Note: the PDK is modified. The flow below ran on IHP SG13G2 with a modified .lib file, in which the cells' delays, pin capacitances and power were randomly rescaled. The results are therefore not those of the original IHP SG13G2. The other PDK files (.lef, .gds, wire RC) are unchanged.

**src/rtl/seg_scan_ctrl_if.sv**
```systemverilog
// Display-side bus of the eight-digit seven-segment scanner: value load
// handshake in, multiplexed segment/anode drive and frame markers out.
interface seg_scan_ctrl_if;
    logic [15:0] NumberA;
    logic [15:0] NumberB;
    logic        LZB_En;
    logic        Load;
    logic        Ack;
    logic        FrameStart;
    logic [6:0]  out7;
    logic [7:0]  en_out;

    modport slave (
        input  NumberA, NumberB, LZB_En, Load,
        output Ack, FrameStart, out7, en_out
    );

    modport master (
        output NumberA, NumberB, LZB_En, Load,
        input  Ack, FrameStart, out7, en_out
    );
endinterface

```
**src/rtl/seg_scan_ctrl.sv**
```systemverilog
// Eight-digit seven-segment scan controller: blank/show slots per digit,
// leading-zero blanking, and tear-free value updates applied at frame start.
module seg_scan_ctrl #(
    parameter int TICK_DIV  = 100000,
    parameter int BLANK_CYC = 1000
) (
    input  logic           Clk,
    input  logic           Reset,
    seg_scan_ctrl_if.slave bus
);

    localparam int CW = (TICK_DIV > 1) ? $clog2(TICK_DIV) : 1;
    localparam logic [CW-1:0] SLOT_LAST  = CW'(TICK_DIV - 1);
    localparam logic [CW-1:0] BLANK_LAST = CW'(BLANK_CYC - 1);

    typedef enum logic {BLANK, SHOW} state_t;

    typedef struct packed {
        logic [15:0] num_a;
        logic [15:0] num_b;
        logic        lzb;
    } disp_t;

    state_t        state, state_nxt;
    logic [CW-1:0] cnt, cnt_nxt;
    logic [2:0]    idx, idx_nxt;
    logic          run;
    logic          frame_edge;

    disp_t         active, pending;
    logic          pend_vld;

    logic [31:0]   digits;
    logic [7:0]    blank;
    logic [6:0]    seg_nxt;
    logic [7:0]    en_nxt;

    logic [6:0]    out7_q;
    logic [7:0]    en_q;
    logic          ack_q;
    logic          fs_q;

    function automatic logic [6:0] hex7(input logic [3:0] v);
        logic [6:0] s;
        case (v)
            4'h0: s = 7'b1000000;
            4'h1: s = 7'b1111001;
            4'h2: s = 7'b0100100;
            4'h3: s = 7'b0110000;
            4'h4: s = 7'b0011001;
            4'h5: s = 7'b0010010;
            4'h6: s = 7'b0000010;
            4'h7: s = 7'b1111000;
            4'h8: s = 7'b0000000;
            4'h9: s = 7'b0010000;
            4'hA: s = 7'b0001000;
            4'hB: s = 7'b0000011;
            4'hC: s = 7'b1000110;
            4'hD: s = 7'b0100001;
            4'hE: s = 7'b0000110;
            default: s = 7'b0001110;
        endcase
        return s;
    endfunction

    // Nibble i of this word belongs to anode i.
    assign digits = {active.num_a, active.num_b};

    // Digit k of a group blanks when it and every more-significant digit is zero.
    for (genvar g = 0; g < 8; g++) begin : g_lzb
        localparam int K    = g % 4;
        localparam int BASE = g - K;
        if (K == 0) begin : g_lsd
            assign blank[g] = 1'b0;
        end else begin : g_upper
            assign blank[g] = active.lzb && ~|digits[4*BASE+15 : 4*(BASE+K)];
        end
    end

    always_ff @(posedge Clk or negedge Reset) begin
        if (!Reset) begin
            state <= BLANK;
            cnt   <= '0;
            idx   <= '0;
        end else begin
            state <= state_nxt;
            cnt   <= cnt_nxt;
            idx   <= idx_nxt;
        end
    end

    // First edge out of reset enters digit 0's blank slot as a frame boundary.
    always_comb begin
        state_nxt  = state;
        cnt_nxt    = cnt;
        idx_nxt    = idx;
        frame_edge = 1'b0;
        if (!run) begin
            state_nxt  = BLANK;
            cnt_nxt    = '0;
            idx_nxt    = '0;
            frame_edge = 1'b1;
        end else begin
            case (state)
                BLANK: begin
                    cnt_nxt = cnt + 1'b1;
                    if (cnt == BLANK_LAST) state_nxt = SHOW;
                end
                SHOW: begin
                    if (cnt == SLOT_LAST) begin
                        cnt_nxt    = '0;
                        idx_nxt    = idx + 1'b1;
                        state_nxt  = BLANK;
                        frame_edge = (idx == 3'd7);
                    end else begin
                        cnt_nxt = cnt + 1'b1;
                    end
                end
                default: state_nxt = BLANK;
            endcase
        end

        en_nxt  = 8'hFF;
        seg_nxt = 7'h7F;
        if (state_nxt == SHOW) begin
            en_nxt  = ~(8'h01 << idx_nxt);
            seg_nxt = blank[idx_nxt] ? 7'h7F : hex7(digits[{idx_nxt, 2'b00} +: 4]);
        end
    end

    // Apply the old pending value before capturing a coincident Load.
    always_ff @(posedge Clk or negedge Reset) begin
        if (!Reset) begin
            run      <= 1'b0;
            active   <= '0;
            pending  <= '0;
            pend_vld <= 1'b0;
            out7_q   <= 7'h7F;
            en_q     <= 8'hFF;
            ack_q    <= 1'b0;
            fs_q     <= 1'b0;
        end else begin
            run    <= 1'b1;
            fs_q   <= frame_edge;
            ack_q  <= frame_edge && pend_vld;
            out7_q <= seg_nxt;
            en_q   <= en_nxt;
            if (frame_edge && pend_vld) begin
                active   <= pending;
                pend_vld <= 1'b0;
            end
            if (bus.Load) begin
                pending  <= '{num_a: bus.NumberA, num_b: bus.NumberB, lzb: bus.LZB_En};
                pend_vld <= 1'b1;
            end
        end
    end

    assign bus.out7       = out7_q;
    assign bus.en_out     = en_q;
    assign bus.Ack        = ack_q;
    assign bus.FrameStart = fs_q;

endmodule

```
**src/flat_wrapper.sv**
```systemverilog
// flat-port wrapper written by rule: the top's interface ports become plain ports
module seg_scan_ctrl_flat 
#(
    parameter int TICK_DIV  = 100000,
    parameter int BLANK_CYC = 1000
)
  (Clk, Reset, bus_NumberA, bus_NumberB, bus_LZB_En, bus_Load, bus_Ack, bus_FrameStart, bus_out7, bus_en_out);
  seg_scan_ctrl_if bus_i ();
  input  logic Clk;
  input  logic Reset;
  input wire logic [$bits(bus_i.NumberA)-1:0] bus_NumberA;
  input wire logic [$bits(bus_i.NumberB)-1:0] bus_NumberB;
  input wire logic [$bits(bus_i.LZB_En)-1:0] bus_LZB_En;
  input wire logic [$bits(bus_i.Load)-1:0] bus_Load;
  output wire logic [$bits(bus_i.Ack)-1:0] bus_Ack;
  output wire logic [$bits(bus_i.FrameStart)-1:0] bus_FrameStart;
  output wire logic [$bits(bus_i.out7)-1:0] bus_out7;
  output wire logic [$bits(bus_i.en_out)-1:0] bus_en_out;
  assign bus_i.NumberA = bus_NumberA;
  assign bus_i.NumberB = bus_NumberB;
  assign bus_i.LZB_En = bus_LZB_En;
  assign bus_i.Load = bus_Load;
  assign bus_Ack = bus_i.Ack;
  assign bus_FrameStart = bus_i.FrameStart;
  assign bus_out7 = bus_i.out7;
  assign bus_en_out = bus_i.en_out;
  seg_scan_ctrl #(.TICK_DIV(TICK_DIV), .BLANK_CYC(BLANK_CYC)) u_core (.Clk(Clk), .Reset(Reset), .bus(bus_i));
endmodule
```
**config.mk**
```make
export PLATFORM = ihp-sg13g2
export DESIGN_NAME = seg_scan_ctrl_flat
export DESIGN_NICKNAME = d
export VERILOG_FILES = /design/src/rtl/seg_scan_ctrl_if.sv /design/src/rtl/seg_scan_ctrl.sv /design/src/flat_wrapper.sv
export SDC_FILE = /design/constraint.sdc
export NUM_CORES = 1
export LEC_CHECK = 0
export ABC_CLOCK_PERIOD_IN_PS = 3900
export BUFFER_PORTS_ARGS = -buffer_cell sg13g2_buf_2
export CAP_MARGIN = 20
export CORE_MARGIN = 25
export CORE_UTILIZATION = 53
export CTS_CLUSTER_SIZE = 5
export DETAILED_ROUTE_END_ITERATION = 16
export GPL_ROUTABILITY_DRIVEN = 0
export GPL_TIMING_DRIVEN = 0
export LIB_FILES = /design/modified/sg13g2_stdcell_typ_1p20V_25C.lib
export PLACE_DENSITY = 0.72
export SYNTH_ARGS = -nofsm -noshare
export SYNTH_HDL_FRONTEND = slang
export SYNTH_SLANG_ARGS = --single-unit
```
**constraint.sdc**
```tcl
create_clock -name Clk -period 3.9 [get_ports Clk]
set_input_delay 0.195 -clock Clk [delete_from_list [all_inputs] [get_ports Clk]]
set_output_delay 0.195 -clock Clk [all_outputs]
set_load 0.01 [all_outputs]
```
**ihp-sg13g2_excerpts/config.mk**
```make
# Some lines of ihp-sg13g2/config.mk
# A value set with ?= is a default, which the design's own settings replace.
export DONT_USE_CELLS += \
sg13g2_lgcp_1 \
sg13g2_sighold \
sg13g2_slgcp_1 \
sg13g2_dfrbp_2
export IO_PLACER_V ?= Metal2
export IO_PLACER_H ?= Metal3
export MIN_ROUTING_LAYER    ?= Metal2
export MAX_ROUTING_LAYER    ?= Metal5
```
**ihp-sg13g2_excerpts/tech.lef**
```lef
# Some lines of ihp-sg13g2/lef/sg13g2_tech.lef
LAYER Metal1
  TYPE ROUTING ;
  DIRECTION HORIZONTAL ;
  PITCH 0.42 ;
  WIDTH 0.16 ;
END Metal1
LAYER Metal2
  TYPE ROUTING ;
  DIRECTION VERTICAL ;
  PITCH 0.48 ;
  WIDTH 0.20 ;
END Metal2
LAYER Metal3
  TYPE ROUTING ;
  DIRECTION HORIZONTAL ;
  PITCH 0.42 ;
  WIDTH 0.20 ;
END Metal3
LAYER Metal4
  TYPE ROUTING ;
  DIRECTION VERTICAL ;
  PITCH 0.48 ;
  WIDTH 0.20 ;
END Metal4
LAYER Metal5
  TYPE ROUTING ;
  DIRECTION HORIZONTAL ;
  PITCH 0.42 ;
  WIDTH 0.20 ;
END Metal5
# Some lines of ihp-sg13g2/lef/sg13g2_stdcell.lef
SITE CoreSite
  CLASS CORE ;
  SIZE 0.48 BY 3.78 ;
END CoreSite
```
**ihp-sg13g2_excerpts/setRC.tcl**
```tcl
# Some lines of ihp-sg13g2/setRC.tcl
# kohm/um and pF/um, for estimates until the routed wires are extracted.
set_layer_rc -layer Metal2 -resistance 2.53519E-03 -capacitance 1.69121E-04
set_layer_rc -layer Metal3 -resistance 1.54329E-03 -capacitance 1.82832E-04
set_layer_rc -layer Metal4 -resistance 6.31424E-04 -capacitance 1.66454E-04
set_layer_rc -layer Metal5 -resistance 6.84051E-04 -capacitance 8.57431E-05
set_wire_rc -signal -resistance 2.07259E-03 -capacitance 1.73072E-04
set_wire_rc -clock -resistance 2.48603E-03 -capacitance 1.44812E-04
```
**ihp-sg13g2_excerpts/modified/cells.lib**
```liberty
/* modified .lib: these are not the original PDK's values */
/* Excerpt of the modified library that the flow read. It holds, for a selection of cell families,
   the type with the most total area after synthesis (run 1). It also covers part of the worst setup
   path after layout (run 1). Delay tables are given for some arcs of that path, cut to the rows and
   columns near its slews and loads. Where several tables fit an arc's edges, the slowest sets its
   delay; tables that set no delay on this path are left out. The other tables are samples, cut to
   their first index points. Everything else is left out. */
/* /design/modified/sg13g2_stdcell_typ_1p20V_25C.lib (modified) */
library (sg13g2_stdcell_typ_1p20V_25C) {
  delay_model : table_lookup;
  capacitive_load_unit (1,pf);
  leakage_power_unit : "1pW";
  time_unit : "1ns";
  voltage_unit : "1V";
  nom_voltage : 1.2;
  power_lut_template (POWER_7x7ds1) {
    variable_1 : input_transition_time;
    variable_2 : total_output_net_capacitance;
  }
  lu_table_template (TIMING_DELAY_7x7ds1) {
    variable_1 : input_net_transition;
    variable_2 : total_output_net_capacitance;
  }
  power_lut_template (passive_POWER_7x1ds1) {
    variable_1 : input_transition_time;
  }
  cell (sg13g2_a21o_1) {
    area : 12.7008;
    pin (X) {
      direction : "output";
      function : "((A1*A2)+B1)";
      max_capacitance : 0.3;
      timing () {
        related_pin : "B1";
        timing_sense : positive_unate;
        timing_type : combinational;
        when : "(A1 * !A2)";
        cell_fall (TIMING_DELAY_7x7ds1) {
          index_1 ("0.0186, 0.0966, 0.174");
          index_2 ("0.001, 0.0234, 0.039");
          values ( \
            "0.137915, 0.236772, 0.291773", \
            "0.187502, 0.286929, 0.342416", \
            "0.223622, 0.325373, 0.381155" \
          );
        }
      }
    }
    pin (A1) {
      direction : "input";
      capacitance : 0.00260888;
    }
    pin (A2) {
      direction : "input";
      capacitance : 0.00269505;
    }
    pin (B1) {
      direction : "input";
      capacitance : 0.00252636;
    }
  }
  cell (sg13g2_a221oi_1) {
    area : 14.5152;
    cell_leakage_power : 254.148;
    pin (Y) {
      direction : "output";
      function : "!((A1*A2)+(B1*B2)+C1)";
      max_capacitance : 0.3;
      timing () {
        related_pin : "A2";
        timing_sense : negative_unate;
        timing_type : combinational;
        when : "(A1 * B1 * !B2 * !C1)";
        cell_rise (TIMING_DELAY_7x7ds1) {
          index_1 ("0.0186, 0.0966, 0.174");
          index_2 ("0.001, 0.0234");
          values ( \
            "0.18149, 0.486967", \
            "0.227799, 0.535199", \
            "0.259259, 0.57103" \
          );
        }
      }
    }
    pin (A1) {
      direction : "input";
      capacitance : 0.00284789;
    }
    pin (A2) {
      direction : "input";
      capacitance : 0.00288237;
    }
    pin (B1) {
      direction : "input";
      capacitance : 0.00280755;
    }
    pin (B2) {
      direction : "input";
      capacitance : 0.00289977;
    }
    pin (C1) {
      direction : "input";
      capacitance : 0.00274166;
    }
  }
  cell (sg13g2_and2_1) {
    area : 9.072;
    cell_leakage_power : 205.039;
    pin (X) {
      direction : "output";
      function : "(A*B)";
      max_capacitance : 0.3;
      timing () {
        related_pin : "A";
        timing_sense : positive_unate;
        timing_type : combinational;
        cell_rise (TIMING_DELAY_7x7ds1) {
          index_1 ("0.0186, 0.0966");
          index_2 ("0.001, 0.0234");
          values ( \
            "0.100772, 0.205325", \
            "0.149701, 0.255732" \
          );
        }
      }
    }
    pin (A) {
      direction : "input";
      capacitance : 0.00282224;
    }
    pin (B) {
      direction : "input";
      capacitance : 0.00281509;
    }
  }
  cell (sg13g2_buf_1) {
    area : 7.2576;
    pin (X) {
      direction : "output";
      function : "A";
      max_capacitance : 0.3;
      timing () {
        related_pin : "A";
        timing_sense : positive_unate;
        timing_type : combinational;
        cell_fall (TIMING_DELAY_7x7ds1) {
          index_1 ("0.0186, 0.0966");
          index_2 ("0.001, 0.0234, 0.039");
          values ( \
            "0.0648189, 0.132706, 0.175612", \
            "0.105142, 0.174827, 0.217815" \
          );
        }
      }
    }
    pin (A) {
      direction : "input";
      capacitance : 0.00244446;
    }
  }
  cell (sg13g2_buf_4) {
    area : 14.5152;
    cell_leakage_power : 613.984;
    pin (X) {
      direction : "output";
      function : "A";
      max_capacitance : 1.2;
    }
    pin (A) {
      direction : "input";
      capacitance : 0.00399832;
    }
  }
  cell (sg13g2_dfrbpq_1) {
    area : 48.9888;
    cell_leakage_power : 939.349;
    pin (Q) {
      direction : "output";
      function : "IQ";
      max_capacitance : 0.3;
    }
    pin (CLK) {
      direction : "input";
      capacitance : 0.00293586;
      internal_power () {
        rise_power (passive_POWER_7x1ds1) {
          index_1 ("0.0186, 0.0966");
          values ( \
            "0.0157969, 0.0152445" \
          );
        }
      }
    }
    pin (D) {
      direction : "input";
      capacitance : 0.0015048;
    }
    pin (RESET_B) {
      direction : "input";
      capacitance : 0.00539186;
    }
    ff (IQ,IQN) {
      clear : "RESET_B'";
      clocked_on : "CLK";
      next_state : "D";
    }
  }
  cell (sg13g2_dfrbpq_2) {
    area : 50.8032;
    pin (Q) {
      direction : "output";
      function : "IQ";
      max_capacitance : 0.6;
      timing () {
        related_pin : "CLK";
        timing_sense : non_unate;
        timing_type : rising_edge;
        cell_fall (TIMING_DELAY_7x7ds1) {
          index_1 ("0.0186, 0.0966");
          index_2 ("0.001, 0.0468");
          values ( \
            "0.32692, 0.449171", \
            "0.400571, 0.522681" \
          );
        }
      }
    }
    pin (CLK) {
      direction : "input";
      capacitance : 0.0029458;
    }
    pin (D) {
      direction : "input";
      capacitance : 0.00150868;
    }
    pin (RESET_B) {
      direction : "input";
      capacitance : 0.00543856;
    }
    ff (IQ,IQN) {
      clear : "RESET_B'";
      clocked_on : "CLK";
      next_state : "D";
    }
  }
  cell (sg13g2_inv_1) {
    area : 5.4432;
    cell_leakage_power : 79.384;
    pin (Y) {
      direction : "output";
      function : "!(A)";
      max_capacitance : 0.3;
      timing () {
        related_pin : "A";
        timing_sense : negative_unate;
        timing_type : combinational;
        cell_rise (TIMING_DELAY_7x7ds1) {
          index_1 ("0.0186, 0.0966");
          index_2 ("0.001, 0.0234");
          values ( \
            "0.0382503, 0.157908", \
            "0.0740901, 0.236925" \
          );
        }
      }
    }
    pin (A) {
      direction : "input";
      capacitance : 0.00289612;
    }
  }
  cell (sg13g2_mux2_1) {
    area : 18.144;
    cell_leakage_power : 310.387;
    pin (X) {
      direction : "output";
      function : "(!S*A0)+(S*A1)";
      max_capacitance : 0.3;
      timing () {
        related_pin : "A0";
        timing_sense : positive_unate;
        timing_type : combinational;
        cell_rise (TIMING_DELAY_7x7ds1) {
          index_1 ("0.0186, 0.0966, 0.174");
          index_2 ("0.001, 0.0234");
          values ( \
            "0.116644, 0.220909", \
            "0.169077, 0.273834", \
            "0.204757, 0.310833" \
          );
        }
      }
      internal_power () {
        related_pin : "S";
        rise_power (POWER_7x7ds1) {
          index_1 ("0.0186, 0.0966");
          index_2 ("0.001, 0.0234");
          values ( \
            "0.0134336, 0.0139969", \
            "0.0132984, 0.0138332" \
          );
        }
      }
    }
    pin (A0) {
      direction : "input";
      capacitance : 0.00247469;
    }
    pin (A1) {
      direction : "input";
      capacitance : 0.0025673;
    }
    pin (S) {
      direction : "input";
      capacitance : 0.00449478;
    }
  }
  cell (sg13g2_nand2_1) {
    area : 7.2576;
    cell_leakage_power : 154.367;
    pin (Y) {
      direction : "output";
      function : "!(A*B)";
      max_capacitance : 0.3;
      internal_power () {
        related_pin : "B";
        rise_power (POWER_7x7ds1) {
          index_1 ("0.0186, 0.0966");
          index_2 ("0.001, 0.0234");
          values ( \
            "0.00249359, 0.0026822", \
            "0.00229858, 0.00250818" \
          );
        }
      }
    }
    pin (A) {
      direction : "input";
      capacitance : 0.00360741;
    }
    pin (B) {
      direction : "input";
      capacitance : 0.00372265;
    }
  }
  cell (sg13g2_nand4_1) {
    area : 10.8864;
    pin (Y) {
      direction : "output";
      function : "!(A*B*C*D)";
      max_capacitance : 0.3;
      timing () {
        related_pin : "D";
        timing_sense : negative_unate;
        timing_type : combinational;
        cell_fall (TIMING_DELAY_7x7ds1) {
          index_1 ("0.0966, 0.174, 0.3294");
          index_2 ("0.001, 0.0234");
          values ( \
            "0.117498, 0.313184", \
            "0.13662, 0.338511", \
            "0.164689, 0.382336" \
          );
        }
      }
    }
    pin (A) {
      direction : "input";
      capacitance : 0.00358879;
    }
    pin (B) {
      direction : "input";
      capacitance : 0.00376292;
    }
    pin (C) {
      direction : "input";
      capacitance : 0.00378634;
    }
    pin (D) {
      direction : "input";
      capacitance : 0.00374917;
    }
  }
  cell (sg13g2_nor2_1) {
    area : 7.2576;
    cell_leakage_power : 75.4604;
    pin (Y) {
      direction : "output";
      function : "!(A+B)";
      max_capacitance : 0.3;
    }
    pin (A) {
      direction : "input";
      capacitance : 0.00377044;
    }
    pin (B) {
      direction : "input";
      capacitance : 0.00361963;
    }
  }
  cell (sg13g2_nor4_2) {
    area : 21.7728;
    pin (Y) {
      direction : "output";
      function : "!(A+B+C+D)";
      max_capacitance : 0.6;
      timing () {
        related_pin : "A";
        timing_sense : negative_unate;
        timing_type : combinational;
        cell_rise (TIMING_DELAY_7x7ds1) {
          index_1 ("0.0966, 0.174");
          index_2 ("0.001, 0.0468");
          values ( \
            "0.245988, 0.741816", \
            "0.275965, 0.776977" \
          );
        }
      }
    }
    pin (A) {
      direction : "input";
      capacitance : 0.00714101;
    }
    pin (B) {
      direction : "input";
      capacitance : 0.00708928;
    }
    pin (C) {
      direction : "input";
      capacitance : 0.00703335;
    }
    pin (D) {
      direction : "input";
      capacitance : 0.00686212;
    }
  }
  cell (sg13g2_o21ai_1) {
    area : 9.072;
    cell_leakage_power : 257.079;
    pin (Y) {
      direction : "output";
      function : "!((A1+A2)*B1)";
      max_capacitance : 0.3;
      timing () {
        related_pin : "A1";
        timing_sense : negative_unate;
        timing_type : combinational;
        cell_rise (TIMING_DELAY_7x7ds1) {
          index_1 ("0.0186, 0.0966");
          index_2 ("0.001, 0.0234");
          values ( \
            "0.0715204, 0.239281", \
            "0.102023, 0.273954" \
          );
        }
      }
    }
    pin (A1) {
      direction : "input";
      capacitance : 0.0030344;
    }
    pin (A2) {
      direction : "input";
      capacitance : 0.00300654;
    }
    pin (B1) {
      direction : "input";
      capacitance : 0.00288867;
    }
  }
  cell (sg13g2_or4_1) {
    area : 14.5152;
    cell_leakage_power : 203.539;
    pin (X) {
      direction : "output";
      function : "(A+B+C+D)";
      max_capacitance : 0.3;
      timing () {
        related_pin : "A";
        timing_sense : positive_unate;
        timing_type : combinational;
        cell_rise (TIMING_DELAY_7x7ds1) {
          index_1 ("0.0186, 0.0966, 0.174");
          index_2 ("0.001, 0.0234");
          values ( \
            "0.070252, 0.142679", \
            "0.115055, 0.187323", \
            "0.146015, 0.219567" \
          );
        }
      }
    }
    pin (A) {
      direction : "input";
      capacitance : 0.00209616;
    }
    pin (B) {
      direction : "input";
      capacitance : 0.00202269;
    }
    pin (C) {
      direction : "input";
      capacitance : 0.00199616;
    }
    pin (D) {
      direction : "input";
      capacitance : 0.00192965;
    }
  }
  cell (sg13g2_tiehi) {
    area : 7.2576;
    cell_leakage_power : 82.4539;
    pin (L_HI) {
      direction : "output";
      function : "1";
    }
  }
  cell (sg13g2_xnor2_1) {
    area : 14.5152;
    cell_leakage_power : 360.319;
    pin (Y) {
      direction : "output";
      function : "!(A^B)";
      max_capacitance : 0.3;
      timing () {
        related_pin : "A";
        timing_sense : non_unate;
        timing_type : combinational;
        cell_rise (TIMING_DELAY_7x7ds1) {
          index_1 ("0.0186, 0.0966, 0.174");
          index_2 ("0.001, 0.0234, 0.039");
          values ( \
            "0.08377, 0.287079, 0.425574", \
            "0.126184, 0.336618, 0.475674", \
            "0.152533, 0.379405, 0.519662" \
          );
        }
      }
    }
    pin (A) {
      direction : "input";
      capacitance : 0.0069148;
    }
    pin (B) {
      direction : "input";
      capacitance : 0.00625862;
    }
  }
}
```
# results with the modified .lib
* Yosys cells after proc, flatten, opt, wreduce, memory -nomap -nowiden
Memory sizes are Yosys's and may differ from the RTL's. Index checks and enable logic that the tools add are counted.
Storage, ports and cells: register bits after elaboration 106, memory bits (read-only) 112, output and inout port bits 17, word-level logic and storage cells 66, memories 1
Operators by class: add/sub/neg operators 2, $lt $le $gt $ge 1, equality and inequality tests 3, shift-type cells 2, multiplexer cells 20, bitwise gates (word level) 2, reduce and logical (&&, ||, !) cells 20
Memory list:
- (name not given) | words 16, width 7, rd ports 1, clocked after Yosys merged registers in 0, write ports 0, RTL line seg_scan_ctrl.sv:45 | case (v)
Operators with widths (count):
- $mux 17 | 2
- $pmux 17 s2 | 1
- $shiftx 32x6->4 | 1
- $reduce_or 12->1 | 2
- $add 17x1->17 const B | 1
- $eq 17x10->1 const B | 1
- $eq 17x17->1 const B | 1
- $reduce_or 8->1 | 2
- $mux 7 | 2
- $mux 1 | 9
- $mux 3 | 3
- $mux 8 | 1
- $not 8->8 | 1
- $reduce_or 4->1 | 2
- $shl 1x3->8 const A | 1
- $logic_and 1x1->1 | 7
- $logic_not 1->1 | 6
- $lt 3x4->1 const B | 1
- $add 3x1->3 const B | 1
- $bmux 1 s3 | 1
- $eq 3x3->1 const B | 1
- $pmux 1 s2 | 1
- $reduce_bool 2->1 | 1
- $not 1->1 | 1

* Logic depth before layout (Yosys ltp)
Gate-level depths: netlist (run 1).
depth in word-level cells 8, gate-level depth with buffers 15

* Least setup slack after synthesis (run 1)
OpenSTA, ideal clock, no wires.
path kind flip-flop to flip-flop, start point register u_core.cnt[12], end point register u_core.out7_q[0], in the netlist u_core.bus.out7[0], setup time 0.314 ns, arrival time 3.080 ns, required time 3.586 ns, slack 0.505 ns, cell stages (with the launch flop) 11, period minus slack after synthesis 3.395 ns, cell sequence dfrbpq_1 nor4_2 nand4_1 nor3_2 buf_8 nand4_1 a221oi_1 a21oi_2 a221oi_1 nor3_2 nor4_2
On the way: longest elaborated chain between the ends 8, elaborated cells on any way between the ends 15
RTL lines:
- start, declared | RTL line seg_scan_ctrl.sv:25 | logic [CW-1:0] cnt, cnt_nxt;
- start signal, assigned | RTL line seg_scan_ctrl.sv:87 | cnt <= cnt_nxt;
- $eq 17x17->1 | RTL line seg_scan_ctrl.sv:110 | if (cnt == SLOT_LAST) begin
- $mux 3 | RTL line seg_scan_ctrl.sv:110
- $mux 3 | RTL line seg_scan_ctrl.sv:104 | case (state)
- $mux 3 | RTL line seg_scan_ctrl.sv:98 | if (!run) begin
- $shiftx 32x6->4 or $bmux 1 s3 (tied branches) | RTL line seg_scan_ctrl.sv:127 | seg_nxt = blank[idx_nxt] ? 7'h7F : hex7(digits[{idx_nxt, 2'b00} +: 4]);
- $mem_v2 16x7 or $mux 1 (tied branches)
- $mux 7 | RTL line seg_scan_ctrl.sv:127
- $mux 7 * | RTL line seg_scan_ctrl.sv:125 | if (state_nxt == SHOW) begin
- end signal, assigned | RTL line seg_scan_ctrl.sv:146 | out7_q <= seg_nxt;
- end, declared | RTL line seg_scan_ctrl.sv:38 | logic [6:0] out7_q;
Every way passes the cells marked *; elsewhere a longest branch is shown, timed or not. The select of a mux whose other input is x is not followed. A chain may end at the register's enable or synchronous reset.

* Final worst setup path (run 1)
start point register u_core.cnt[12], end point register u_core.out7_q[1], in the netlist u_core.bus.out7[1]
The elaborated chain is that of the path after synthesis.

* The excerpt's cells in the synthesized netlist (run 1)
Cells by type:
- dfrbpq_1 | count 106, total area 5192.8 um^2
- mux2_1 | count 72, total area 1306.4 um^2
- nand2_1 | count 43, total area 312.1 um^2
- nor2_1 | count 40, total area 290.3 um^2
- o21ai_1 | count 21, total area 190.5 um^2
- xnor2_1 | count 13, total area 188.7 um^2
- a221oi_1 | count 12, total area 174.2 um^2
- inv_1 | count 29, total area 157.9 um^2
- buf_4 | count 8, total area 116.1 um^2
- a21o_1 | count 9, total area 114.3 um^2
- buf_1 | count 15, total area 108.9 um^2
- and2_1 | count 9, total area 81.6 um^2
- nand4_1 | count 7, total area 76.2 um^2
- nor4_2 | count 2, total area 43.5 um^2
- or4_1 | count 2, total area 29.0 um^2
- tiehi | count 1, total area 7.3 um^2
- types not in the excerpt (23) | count 100, total area 1132.1 um^2
- total | count 489, total area 9521.9 um^2

* Worst setup path after layout (run 1), arc by arc
Extracted parasitics: loads include the wires, and delays are computed at the effective capacitance, not at the whole load.
Start of the path: path kind flip-flop to flip-flop, clock arrival at the launching flip-flop 0.4347 ns
Arcs:
- dfrbpq_2 | timing arc CLK to Q, edges rise to fall, input wire delay 0.0000 ns, input slew 0.0462 ns, output load 0.0284 pF, cell delay 0.4258 ns, arrival at the output 0.8606 ns
- nor4_2 | timing arc A to Y, edges fall to rise, input wire delay 0.0004 ns, input slew 0.1094 ns, output load 0.0124 pF, cell delay 0.3740 ns, arrival at the output 1.2350 ns
- nand4_1 | timing arc C to Y, edges rise to fall, input wire delay 0.0002 ns, input slew 0.3092 ns, output load 0.0158 pF, cell delay 0.3057 ns, arrival at the output 1.5408 ns
- nor3_2 | timing arc A to Y, edges fall to rise, input wire delay 0.0002 ns, input slew 0.2423 ns, output load 0.0046 pF, cell delay 0.2436 ns, arrival at the output 1.7847 ns
- buf_2 | timing arc A to X, edges rise to rise, input wire delay 0.0000 ns, input slew 0.1457 ns, output load 0.0207 pF, cell delay 0.1719 ns, arrival at the output 1.9566 ns
- buf_8 | timing arc A to X, edges rise to rise, input wire delay 0.0004 ns, input slew 0.0684 ns, output load 0.0124 pF, cell delay 0.1039 ns, arrival at the output 2.0610 ns
- buf_2 | timing arc A to X, edges rise to rise, input wire delay 0.0001 ns, input slew 0.0272 ns, output load 0.0456 pF, cell delay 0.1577 ns, arrival at the output 2.2188 ns
- nand4_1 | timing arc D to Y, edges rise to fall, input wire delay 0.0004 ns, input slew 0.1245 ns, output load 0.0083 pF, cell delay 0.1890 ns, arrival at the output 2.4081 ns
- a221oi_1 | timing arc A1 to Y, edges fall to rise, input wire delay 0.0001 ns, input slew 0.1377 ns, output load 0.0114 pF, cell delay 0.3686 ns, arrival at the output 2.7768 ns
- a21o_1 | timing arc B1 to X, edges rise to rise, input wire delay 0.0001 ns, input slew 0.3119 ns, output load 0.0085 pF, cell delay 0.2440 ns, arrival at the output 3.0209 ns
- a221oi_1 | timing arc C1 to Y, edges rise to fall, input wire delay 0.0001 ns, input slew 0.0842 ns, output load 0.0059 pF, cell delay 0.0939 ns, arrival at the output 3.1150 ns
- buf_2 | timing arc A to X, edges fall to fall, input wire delay 0.0001 ns, input slew 0.1615 ns, output load 0.0149 pF, cell delay 0.1683 ns, arrival at the output 3.2833 ns
- buf_1 | timing arc A to X, edges fall to fall, input wire delay 0.0001 ns, input slew 0.0482 ns, output load 0.0094 pF, cell delay 0.1060 ns, arrival at the output 3.3893 ns
- a21o_1 | timing arc B1 to X, edges fall to fall, input wire delay 0.0001 ns, input slew 0.0475 ns, output load 0.0044 pF, cell delay 0.1712 ns, arrival at the output 3.5606 ns
- a221oi_1 | timing arc A2 to Y, edges fall to rise, input wire delay 0.0000 ns, input slew 0.0485 ns, output load 0.0027 pF, cell delay 0.2230 ns, arrival at the output 3.7836 ns
At the end point: arrival time 3.7836 ns, required time 4.0392 ns, slack 0.2556 ns

# results with the modified .lib
==> flow_summary.yaml, run 1 <==
outcome:
  outcome: "finished, violations left"
  violations: "fanout limit"
layout:
  design_area_sq_mm: 0.0108
  syn2layout_area_growth_pct: 13.8
  nets: 645
  antennaDiodeCount: 0
  final_util: 0.614
  drive_gt1_frac: 0.189
  fill_cells: 880
  layoutNonFillerInstCount: 613
synth:
  ys_ff_latch: 106
  syn-cell-area_sq_mm: 0.00952
  yosysSeqAreaShare: 0.545
  syn_area_per_cell_sq_um: 19.5
  synthCells: 489
  yosysWarnings: 1
  syn_nets: 525
  ys.flop_type: "dfrbpq_1"
  synth.distinct_cells: 39
drt:
  wl_mm: 16.6
  vias: 3879
  route.detailed.drc: 0
  wl_per_cell_um: 27.1
  wl_metal2_mm: 8.50
  viasPerCell: 6.33
  drtIter0Drc: 231
  dr_wl_metal4_um: 648
  detail-route-antenna-nets: 0
  dr.pass1.iters: 4
  wl_metal3_mm: 7.38
timing:
  worst_slew_pin_slew_ns: 0.483
  finalCritPeriodShare: 0.934
  timing.fmax_ghz: 0.274
  finalSetupViolCount: 0
  skew_ns: 0.00749
  max_slew_margin: 0.807
  whs_ns: 0.0435
  fin_crit_ns: 3.64
  hold_viol: 0
  drv_fanout: 1
  maxSlewViolCount: 0
global_route:
  grt_pass1_vias: 4084
  grt_use_total: 0.0678
  overflow: 0
  antenna_found_initial: 0
  grt_max_degree: 17
  grt_pass1_wl_mm: 26.4
job:
  maxCapViolCount: 0
worst_setup_path:
  worstSetupStartpointType: "flop"
  r2r_end: "u_core.bus.out7[1]"
  cpMaxStageDelayCell: "dfrbpq_2"
  cpPeakStageDelay_ns: 0.43
  r2r_setup_slack_ns: 0.26
  r2r_cells: 14
  crit_type: "reg -> reg"
  worstReg2RegStart: "u_core.cnt[12]"
  worstPathMaxFanout: 8
  path_cells: "nor4_2 -> nand4_1 -> nor3_2 -> buf_2 -> buf_8 -> buf_2 -> nand4_1 -> a221oi_1 -> a21o_1 -> a221oi_1 -> buf_2 -> buf_1 -> a21o_1 -> a221oi_1"
  worst_ep_required_time_ns: 4.04
  arrival_ns: 3.78
  end_kind: "flop"
floorplan:
  core-area_sq_mm: 0.0177
  initial_utilization: 0.539
  fp.dieW_um: 184
  taps: 0
  pin_count: 53
  fp.dieArea_sq_mm: 0.0339
  die_h_um: 184
  rows: 35
pwr:
  cellPowerDensity_mw_per_mm2: 299
  p_clk_frac: 0.208
  switching_share: 0.128
  max-vdd-ir-drop_v: 0.00431
  p_leak_nw: 735
  internal_power_mw: 2.83
  power_frac_seq: 0.709
  p_switching_mw: 0.414
  p_comb_frac: 0.083
place:
  place_area_sq_mm: 0.0102
  place_inst: 576
  portBuffers: 51
  dp_hpwl_mm: 13.1
clocking:
  htreeDepth: 4
  clkLatencyLatePin_ns: 0.44
  numCtsBuffers: 17
  cts_buffer_depth: 2
  clkSinkCount: 106
  cts-root-buf: "buf_4"
  clkSlewWorstSetupHoldPaths_ns: 0.05
  cts_tree: "done"
min_path:
  hold_depth: 2
  min_to: "u_core.pending[30]"
  hp-class: "in -> reg"
  min-delay-start: "bus_NumberA[13]"
## metal layers
layer,GRT usage,vias to the layer above,part of all wire
Metal5,0,-,0.0039
Metal1,-,2015,-
Metal2,0.166,1753,0.51
Metal4,0.00133,6,0.039
Metal3,0.110,105,0.44
## cell usage after synthesis (4+ instances only)
master      n  share of area
a21o_1      9          0.012
a21oi_1    16          0.015
a21oi_2     4         0.0061
a221oi_1   12          0.018
and2_1      9         0.0086
and3_1      5         0.0067
buf_1      15          0.011
buf_2       9         0.0086
buf_4       8          0.012
dfrbpq_1  106           0.55
inv_1      29          0.017
mux2_1     72           0.14
mux2_2      5          0.010
nand2_1    43          0.033
nand2b_1    4         0.0038
nand3_1    14          0.013
nand4_1     7         0.0080
nor2_1     40          0.030
nor3_1      8         0.0076
nor4_1      9          0.010
o21ai_1    21          0.020
xnor2_1    13          0.020
xor2_1      6         0.0091
## repair_timing
item                                    CTS  global route
endpoints found under the setup margin    7             7
resized for setup                         0             6
setup buffers                             4             6
endpoints found under the hold margin     0             4
pin swaps                                 2             8
hold buffers                              0             4
## per-stage QoR
stage          setup TNS, ns  setup WS, ns  total power, mW
6_report                   0         0.256             3.24
4_1_cts                    0        0.0596             3.25
3_3_place_gp          -0.114       -0.0911             2.58
5_1_grt              -0.0156       -0.0156             3.32
2_1_floorplan              0         0.505             2.51
3_5_place_dp           -1.26        -0.398             2.59
## placed cells by master (no fill, tap or decap), types with 2 or more instances in the layout
master,synthesis,routed
a221oi_1,12,12
nand2_1,43,43
nor4_1,9,8
or4_1,2,2
and3_1,5,5
mux2_1,72,72
a22oi_1,3,3
nand2b_1,4,4
nor2_1,40,39
or2_1,2,2
buf_8,2,18
buf_1,15,56
mux2_2,5,5
dfrbpq_1,106,104
dfrbpq_2,0,2
nand4_1,7,7
xor2_1,6,6
buf_4,8,9
a21o_1,9,9
nor4_2,2,3
inv_1,29,35
and2_1,9,9
a21oi_1,16,16
dlygate4sd3_1,0,4
nor3_1,8,8
nor3_2,2,2
nor2b_1,3,3
buf_2,9,65
nor2_2,1,2
a21oi_2,4,4
nand3_1,14,14
xnor2_1,13,13
o21ai_1,21,21
## worst max-delay path: cells and delay by family (launching register included)
kind	cells	cell delay, ns
buf+inv	5	0.71
simple gates	4	1.11
flops	1	0.43
compound gates	5	1.09
## area by class of cell
class	count	area, sq um	share of cell area
plain buffers	34	354	0.0327
repair buffers	101	871	0.0804
multi-input cells	317	3800	0.351
clock buffers	17	392	0.0362
inverters	31	183	0.0169
flip-flops and latches	106	5200	0.480
tie cells	1	7.26	0.000670
clock inverters	6	32.7	0.00301
## registers in the layout, indices dropped and copies added (netlist names)
register,flops
u_core.bus.Ack,1
u_core.bus.en_out,8
u_core.bus.out7,7
u_core.pend_vld,1
u_core.cnt,17
u_core.bus.FrameStart,1
u_core.pending,33
u_core.idx,3
u_core.active,33
u_core.run,1
u_core.state,1
## logic make-up (layout without fill, tap and decap cells)
group | count (synthesis) | after routing | share of synthesized area
and+or+nand+nor | 156 | 156 | 0.146
DFF | 106 | 106 | 0.545
muxes | 77 | 77 | 0.148
AOI/OAI and AO/OA | 65 | 65 | 0.0751
buffers and inverters | 65 | 189 | 0.0564
xor gates and xnor gates | 19 | 19 | 0.0290
other | 1 | 1 | 0.000762
## power groups by stage
| stage | logic, mW | registers, mW | clock network (mW) |
|---|---|---|---|
| after floorplan | 0.199 | 2.31 | 0 |
| after global placement | 0.246 | 2.33 | 0 |
| after detailed placement | 0.262 | 2.33 | 0 |
| after CTS | 0.265 | 2.30 | 0.689 |
| after global routing | 0.291 | 2.31 | 0.725 |
| final | 0.269 | 2.30 | 0.673 |
## worst max-delay path by stage
stage	start	to	slack (ns)	depth (start not counted)
floorplan	u_core.cnt[12]	u_core.bus.out7[0]	0.51	10
global placement	u_core.cnt[12]	u_core.bus.out7[0]	-0.09	10
detailed placement	u_core.cnt[14]	u_core.bus.out7[0]	-0.40	11
CTS	u_core.cnt[14]	u_core.bus.out7[0]	0.06	12
global route	u_core.cnt[12]	u_core.bus.out7[0]	-0.02	13
finish	u_core.cnt[12]	u_core.bus.out7[1]	0.26	14
Note: power is estimated with default switching activity, not from simulation.
==> run 2: changes to the inputs <==
--- a/config.mk
+++ b/config.mk
@@ -16,6 +16,8 @@
 export GPL_TIMING_DRIVEN = 0
 export LIB_FILES = /design/modified/sg13g2_stdcell_typ_1p20V_25C.lib
 export PLACE_DENSITY = 0.72
+export SETUP_SLACK_MARGIN = 0.3
+export SLEW_MARGIN = 15
 export SYNTH_ARGS = -nofsm -noshare
 export SYNTH_HDL_FRONTEND = slang
 export SYNTH_SLANG_ARGS = --single-unit
# results with the modified .lib
==> run 2 against run 1 <==
Against the previous run:
- the run still ends with fanout limit unresolved
- clock skew increased by 0.0063 ns
- critical path depth rose by 2
- fmax rose by 7.2%
- register-to-register slack improved by 0.24 ns
- critical endpoint unchanged
- hold slack got worse by 0.0051 ns
- routed wire length increased by 1.3%
- combinational power increased by 2%
==> flow_summary.yaml, run 2 (synthesis results as in run 1) <==
clocking:
  clkSlewWorstSetupHoldPaths_ns: 0.05
  cts-root-buf: "buf_4"
  clkLatencyLatePin_ns: 0.45
  cts_buffer_depth: 2
  cts_tree: "done"
  clkSinkCount: 106
  numCtsBuffers: 17
  htreeDepth: 4
global_route:
  grt_use_metal2: 0.167
  overflow: 0
  grt_max_degree: 17
  busiest_layer: "Metal2"
  use_metal4: 0.00133
  grt_pass1_wl_mm: 26.5
  antenna_found_initial: 0
  grt_pass1_vias: 4108
  use_metal3: 0.110
  grt_use_total: 0.0680
layout:
  final_common_cell: "dfrbpq_1"
  final_util: 0.625
  nets: 661
  top_regs: "u_core.active (33), u_core.pending (33), u_core.cnt (17)"
  final_cell_mix: "99 x dfrbpq_1, 72 x mux2_1, 68 x buf_1, 66 x buf_2, 43 x nand2_1"
  syn2layout_area_growth_pct: 16.0
  antennaDiodeCount: 0
  layoutNonFillerInstCount: 629
  drive_gt1_frac: 0.205
floorplan:
  fp.dieW_um: 184
  fp.dieArea_sq_mm: 0.0339
  pin_count: 53
  core-area_sq_mm: 0.0177
  initial_utilization: 0.539
  die_h_um: 184
  rows: 35
  taps: 0
worst_setup_path:
  worstSetupStartpointType: "flop"
  worstReg2RegStart: "u_core.cnt[0]"
  crit_type: "reg -> reg"
  worst_ep_required_time_ns: 4.04
  startpoint: "u_core.cnt[0]"
  r2r_setup_slack_ns: 0.50
  end_kind: "flop"
  arrival_ns: 3.54
  worstPathMaxFanout: 6
timing:
  drv_fanout: 1
  finalSetupViolCount: 0
  hold_viol: 0
  timing.fmax_ghz: 0.294
  worst_slew_pin_slew_ns: 0.461
  finalCritPeriodShare: 0.872
  max_slew_margin: 0.816
  rsz0062_at_grt: "yes"
  fin_crit_ns: 3.40
  skew_ns: 0.0138
  maxSlewViolCount: 0
drt:
  viasPerCell: 6.23
  drtIter0Drc: 257
  dr.pass1.iters: 4
  route.detailed.drc: 0
  detail-route-antenna-nets: 0
  wl_mm: 16.8
  wl_per_cell_um: 26.7
  vias: 3917
pwr:
  max-vdd-ir-drop_v: 0.00260
  cellPowerDensity_mw_per_mm2: 294
  p_leak_nw: 724
place:
  dp_hpwl_mm: 13.1
  place_inst: 576
  portBuffers: 51
outcome:
  outcome: "finished, violations left"
  violations: "fanout limit"
job:
  maxCapViolCount: 0
min_path:
  min-delay-start: "bus_NumberA[8]"
  hp-class: "in -> reg"
-- run 2: cell count changes in the layout (fill, tap and decap cells not counted), moves of 2 or more --
cell	delta
inv_1	-2
buf_1	+12
dfrbpq_1	-5
dfrbpq_2	+5
inv_2	+2
-- run 2: worst paths after layout --
kind | endpoint | cells past startpoint
min | u_core.pending[25] | 2
max reg2reg | u_core.bus.out7[1] | 16
min in group asynchronous | u_core.run | 3
max | u_core.bus.out7[1] | 16
max in group asynchronous | u_core.pending[31] | 5
min reg2reg | u_core.active[19] | 2
-- run 2: cell type report --
cell class / instances / area (sq um)
plain buffers: 34 / 356
clock buffers: 17 / 392
clock inverters: 6 / 32.7
fillers: 869 / 6610
inverters: 31 / 187
multi-input cells: 317 / 3810
flip-flops and latches: 106 / 5210
tie cells: 1 / 7.26
repair buffers: 117 / 1050
-- run 2: power breakdown --
group / switching (mW) / internal, mW
Combinational: 0.103 / 0.171
Clock: 0.264 / 0.409
Sequential: 0.0492 / 2.25
-- run 2: metal layers --
| metal | vias to the layer above | wire length [um] |
|---|---|---|
| Metal2 | 1778 | 8680 |
| Metal5 | - | 0 |
| Metal4 | 0 | 643 |
| Metal1 | 2045 | - |
| Metal3 | 94 | 7480 |
-- run 2: stage by stage --
step           cell area (sq um)  setup TNS, ns  hold WS (ns)  power [mW]  setup WS, ns
2_1_floorplan               9520              0         0.385        2.51         0.505
3_3_place_gp                9980         -0.114         0.493        2.58       -0.0911
3_5_place_dp               10200          -1.26         0.502        2.59        -0.398
4_1_cts                    10800              0        0.0216        3.26         0.330
5_1_grt                    11000              0      0.000203        3.33         0.235
6_report                   11000              0        0.0384        3.25         0.499
-- run 2: critical path, cell delays in order (launching register included) --
cell and delay (ns):
dfrbpq_2 0.41, and3_1 0.21, buf_2 0.13, nand3_1 0.12, buf_4 0.15, nor3_2 0.17
buf_2 0.18, buf_8 0.13, xnor2_1 0.17, nand2b_2 0.21, inv_8 0.08, a221oi_1 0.24
mux2_2 0.26, buf_8 0.12, a21oi_2 0.07, a21o_1 0.23, a221oi_1 0.22
-- run 2: repair_timing --
action | 4_1_cts | 5_1_grt
hold buffers | 0 | 4
endpoints found under the hold margin | 0 | 4
gates resized for setup | 5 | 18
setup buffers | 11 | 15
endpoints found under the setup margin | 7 | 18
pin swaps | 9 | 13
==> run 3: changes to the inputs <==
--- a/config.mk
+++ b/config.mk
@@ -14,6 +14,7 @@
 export DETAILED_ROUTE_END_ITERATION = 16
 export GPL_ROUTABILITY_DRIVEN = 0
 export GPL_TIMING_DRIVEN = 0
+export HOLD_SLACK_MARGIN = 0.15
 export LIB_FILES = /design/modified/sg13g2_stdcell_typ_1p20V_25C.lib
 export PLACE_DENSITY = 0.72
 export SETUP_SLACK_MARGIN = 0.3
# results with the modified .lib
==> run 3 against run 2 <==
Against the previous run:
- the run still ends with fanout limit unresolved
- cell count increased by 4.6%
- first-iteration DRC count decreased by 2.3%
- design area increased by 4.3%
- clock power about the same
- clock skew decreased by 0.0028 ns
- sequential power about the same
- combinational power increased by 8.4%
- highest routed layer is now Metal5
==> flow_summary.yaml, run 3 (synthesis results as in run 1) <==
clocking:
  cts_tree: "done"
  clkSinkCount: 106
  cts_buffer_depth: 2
  htreeDepth: 4
  cts-root-buf: "buf_4"
  clkSlewWorstSetupHoldPaths_ns: 0.05
  numCtsBuffers: 17
  clkLatencyLatePin_ns: 0.45
drt:
  viasPerCell: 6.17
  dr.pass1.iters: 4
  wl_per_cell_um: 26.2
  wl_mm: 17.2
  route.detailed.drc: 0
  vias: 4059
  drtIter0Drc: 251
  detail-route-antenna-nets: 0
worst_setup_path:
  arrival_ns: 3.54
  worstReg2RegStart: "u_core.cnt[0]"
  r2r_end: "u_core.bus.out7[1]"
  worstSetupStartpointType: "flop"
  end_kind: "flop"
  worstPathMaxFanout: 6
  path_cells: "and3_1 -> buf_2 -> nand3_1 -> buf_4 -> nor3_2 -> buf_2 -> buf_8 -> xnor2_1 -> nand2b_2 -> inv_8 -> a221oi_1 -> mux2_2 -> buf_8 -> a21oi_2 -> a21o_1 -> a221oi_1"
  r2r_setup_slack_ns: 0.50
  path_buf_inv: 6
  r2r_cells: 16
  cpMaxStageDelayCell: "dfrbpq_2"
  crit_family: "buffers and inverters"
  cpPeakStageDelay_ns: 0.41
  worst_ep_required_time_ns: 4.04
  crit_type: "reg -> reg"
layout:
  final_cell_mix: "99 x dfrbpq_1, 72 x mux2_1, 68 x buf_1, 66 x buf_2, 43 x nand2_1"
  drive_gt1_frac: 0.196
  top_regs: "u_core.active (33), u_core.pending (33), u_core.cnt (17)"
  multi_input_comb_area_sq_mm: 0.00381
  fill_cells: 821
  final_common_cell: "dfrbpq_1"
  design_area_sq_mm: 0.0115
  layout.area.seq_sq_mm: 0.00521
  antennaDiodeCount: 0
  syn2layout_area_growth_pct: 20.9
  nets: 690
  layoutNonFillerInstCount: 658
global_route:
  grt_pass1_wl_mm: 27.3
  grt_max_degree: 17
  antenna_found_initial: 0
  grt_use_total: 0.0698
  grt_pass1_vias: 4223
  overflow: 0
outcome:
  outcome: "finished, violations left"
  violations: "fanout limit"
timing:
  rsz0062_at_grt: "yes"
  drv_fanout: 1
  maxSlewViolCount: 0
  whs_ns: 0.259
  hold_viol: 0
  timing.fmax_ghz: 0.294
  worst_slew_pin_slew_ns: 0.460
  fin_crit_ns: 3.40
  finalCritPeriodShare: 0.871
  max_slew_margin: 0.816
  skew_ns: 0.0110
  finalSetupViolCount: 0
min_path:
  min_to: "u_core.pending[17]"
  hold_depth: 2
  min-delay-start: "bus_Load"
  hp-class: "in -> reg"
floorplan:
  taps: 0
  rows: 35
  fp.dieW_um: 184
  initial_utilization: 0.539
  fp.dieArea_sq_mm: 0.0339
  die_h_um: 184
  core-area_sq_mm: 0.0177
  pin_count: 53
pwr:
  max-vdd-ir-drop_v: 0.00259
  p_leak_nw: 707
  finalPower_mw: 3.27
  cellPowerDensity_mw_per_mm2: 284
place:
  place_inst: 576
  dp_hpwl_mm: 13.1
  portBuffers: 51
  place_area_sq_mm: 0.0102
job:
  maxCapViolCount: 0
## run 3: timing repair
action,in CTS,in global routing
endpoints found under the hold margin,33,0
setup buffers,11,15
endpoints found under the setup margin,7,18
hold buffers,33,0
pin swaps,9,13
gates resized for setup,5,18
## run 3: layout make-up
class | instances | area share
Buffer | 34 | 0.0309
Clock buffer | 17 | 0.0340
Clock inverter | 6 | 0.00284
Inverter | 31 | 0.0162
Multi-Input combinational cell | 317 | 0.331
Sequential cell | 106 | 0.452
Tie cell | 1 | 0.000630
Timing Repair Buffer | 146 | 0.132
## run 3: per-stage QoR
| stage | setup TNS, ns | worst slack, ns | util |
|---|---|---|---|
| 6_report | 0 | 0.504 | 0.652 |
| 3_3_place_gp | -0.114 | -0.0911 | 0.566 |
| 4_1_cts | 0 | 0.330 | 0.641 |
| 2_1_floorplan | 0 | 0.505 | - |
| 5_1_grt | 0 | 0.235 | 0.652 |
| 3_5_place_dp | -1.26 | -0.398 | 0.580 |
## run 3: how the worst max path moves through the flow
stage	from	endpoint	cells after the start
after floorplan	u_core.cnt[12]	u_core.bus.out7[0]	10
after global placement	u_core.cnt[12]	u_core.bus.out7[0]	10
after detailed placement	u_core.cnt[14]	u_core.bus.out7[0]	11
after CTS	u_core.cnt[14]	u_core.bus.out7[2]	13
after global routing	u_core.cnt[0]	u_core.bus.out7[0]	15
final	u_core.cnt[0]	u_core.bus.out7[1]	16
## run 3: per-layer routing
layer / track usage / wire length (um)
Metal5: 0 / 26
Metal4: 0.00133 / 615
Metal3: 0.110 / 7460
Metal2: 0.176 / 9120
## run 3: report_power, final
part	internal, mW	switching (mW)
Clock	0.409	0.263
Sequential	2.25	0.0500
Combinational	0.191	0.106
Total	2.85	0.419
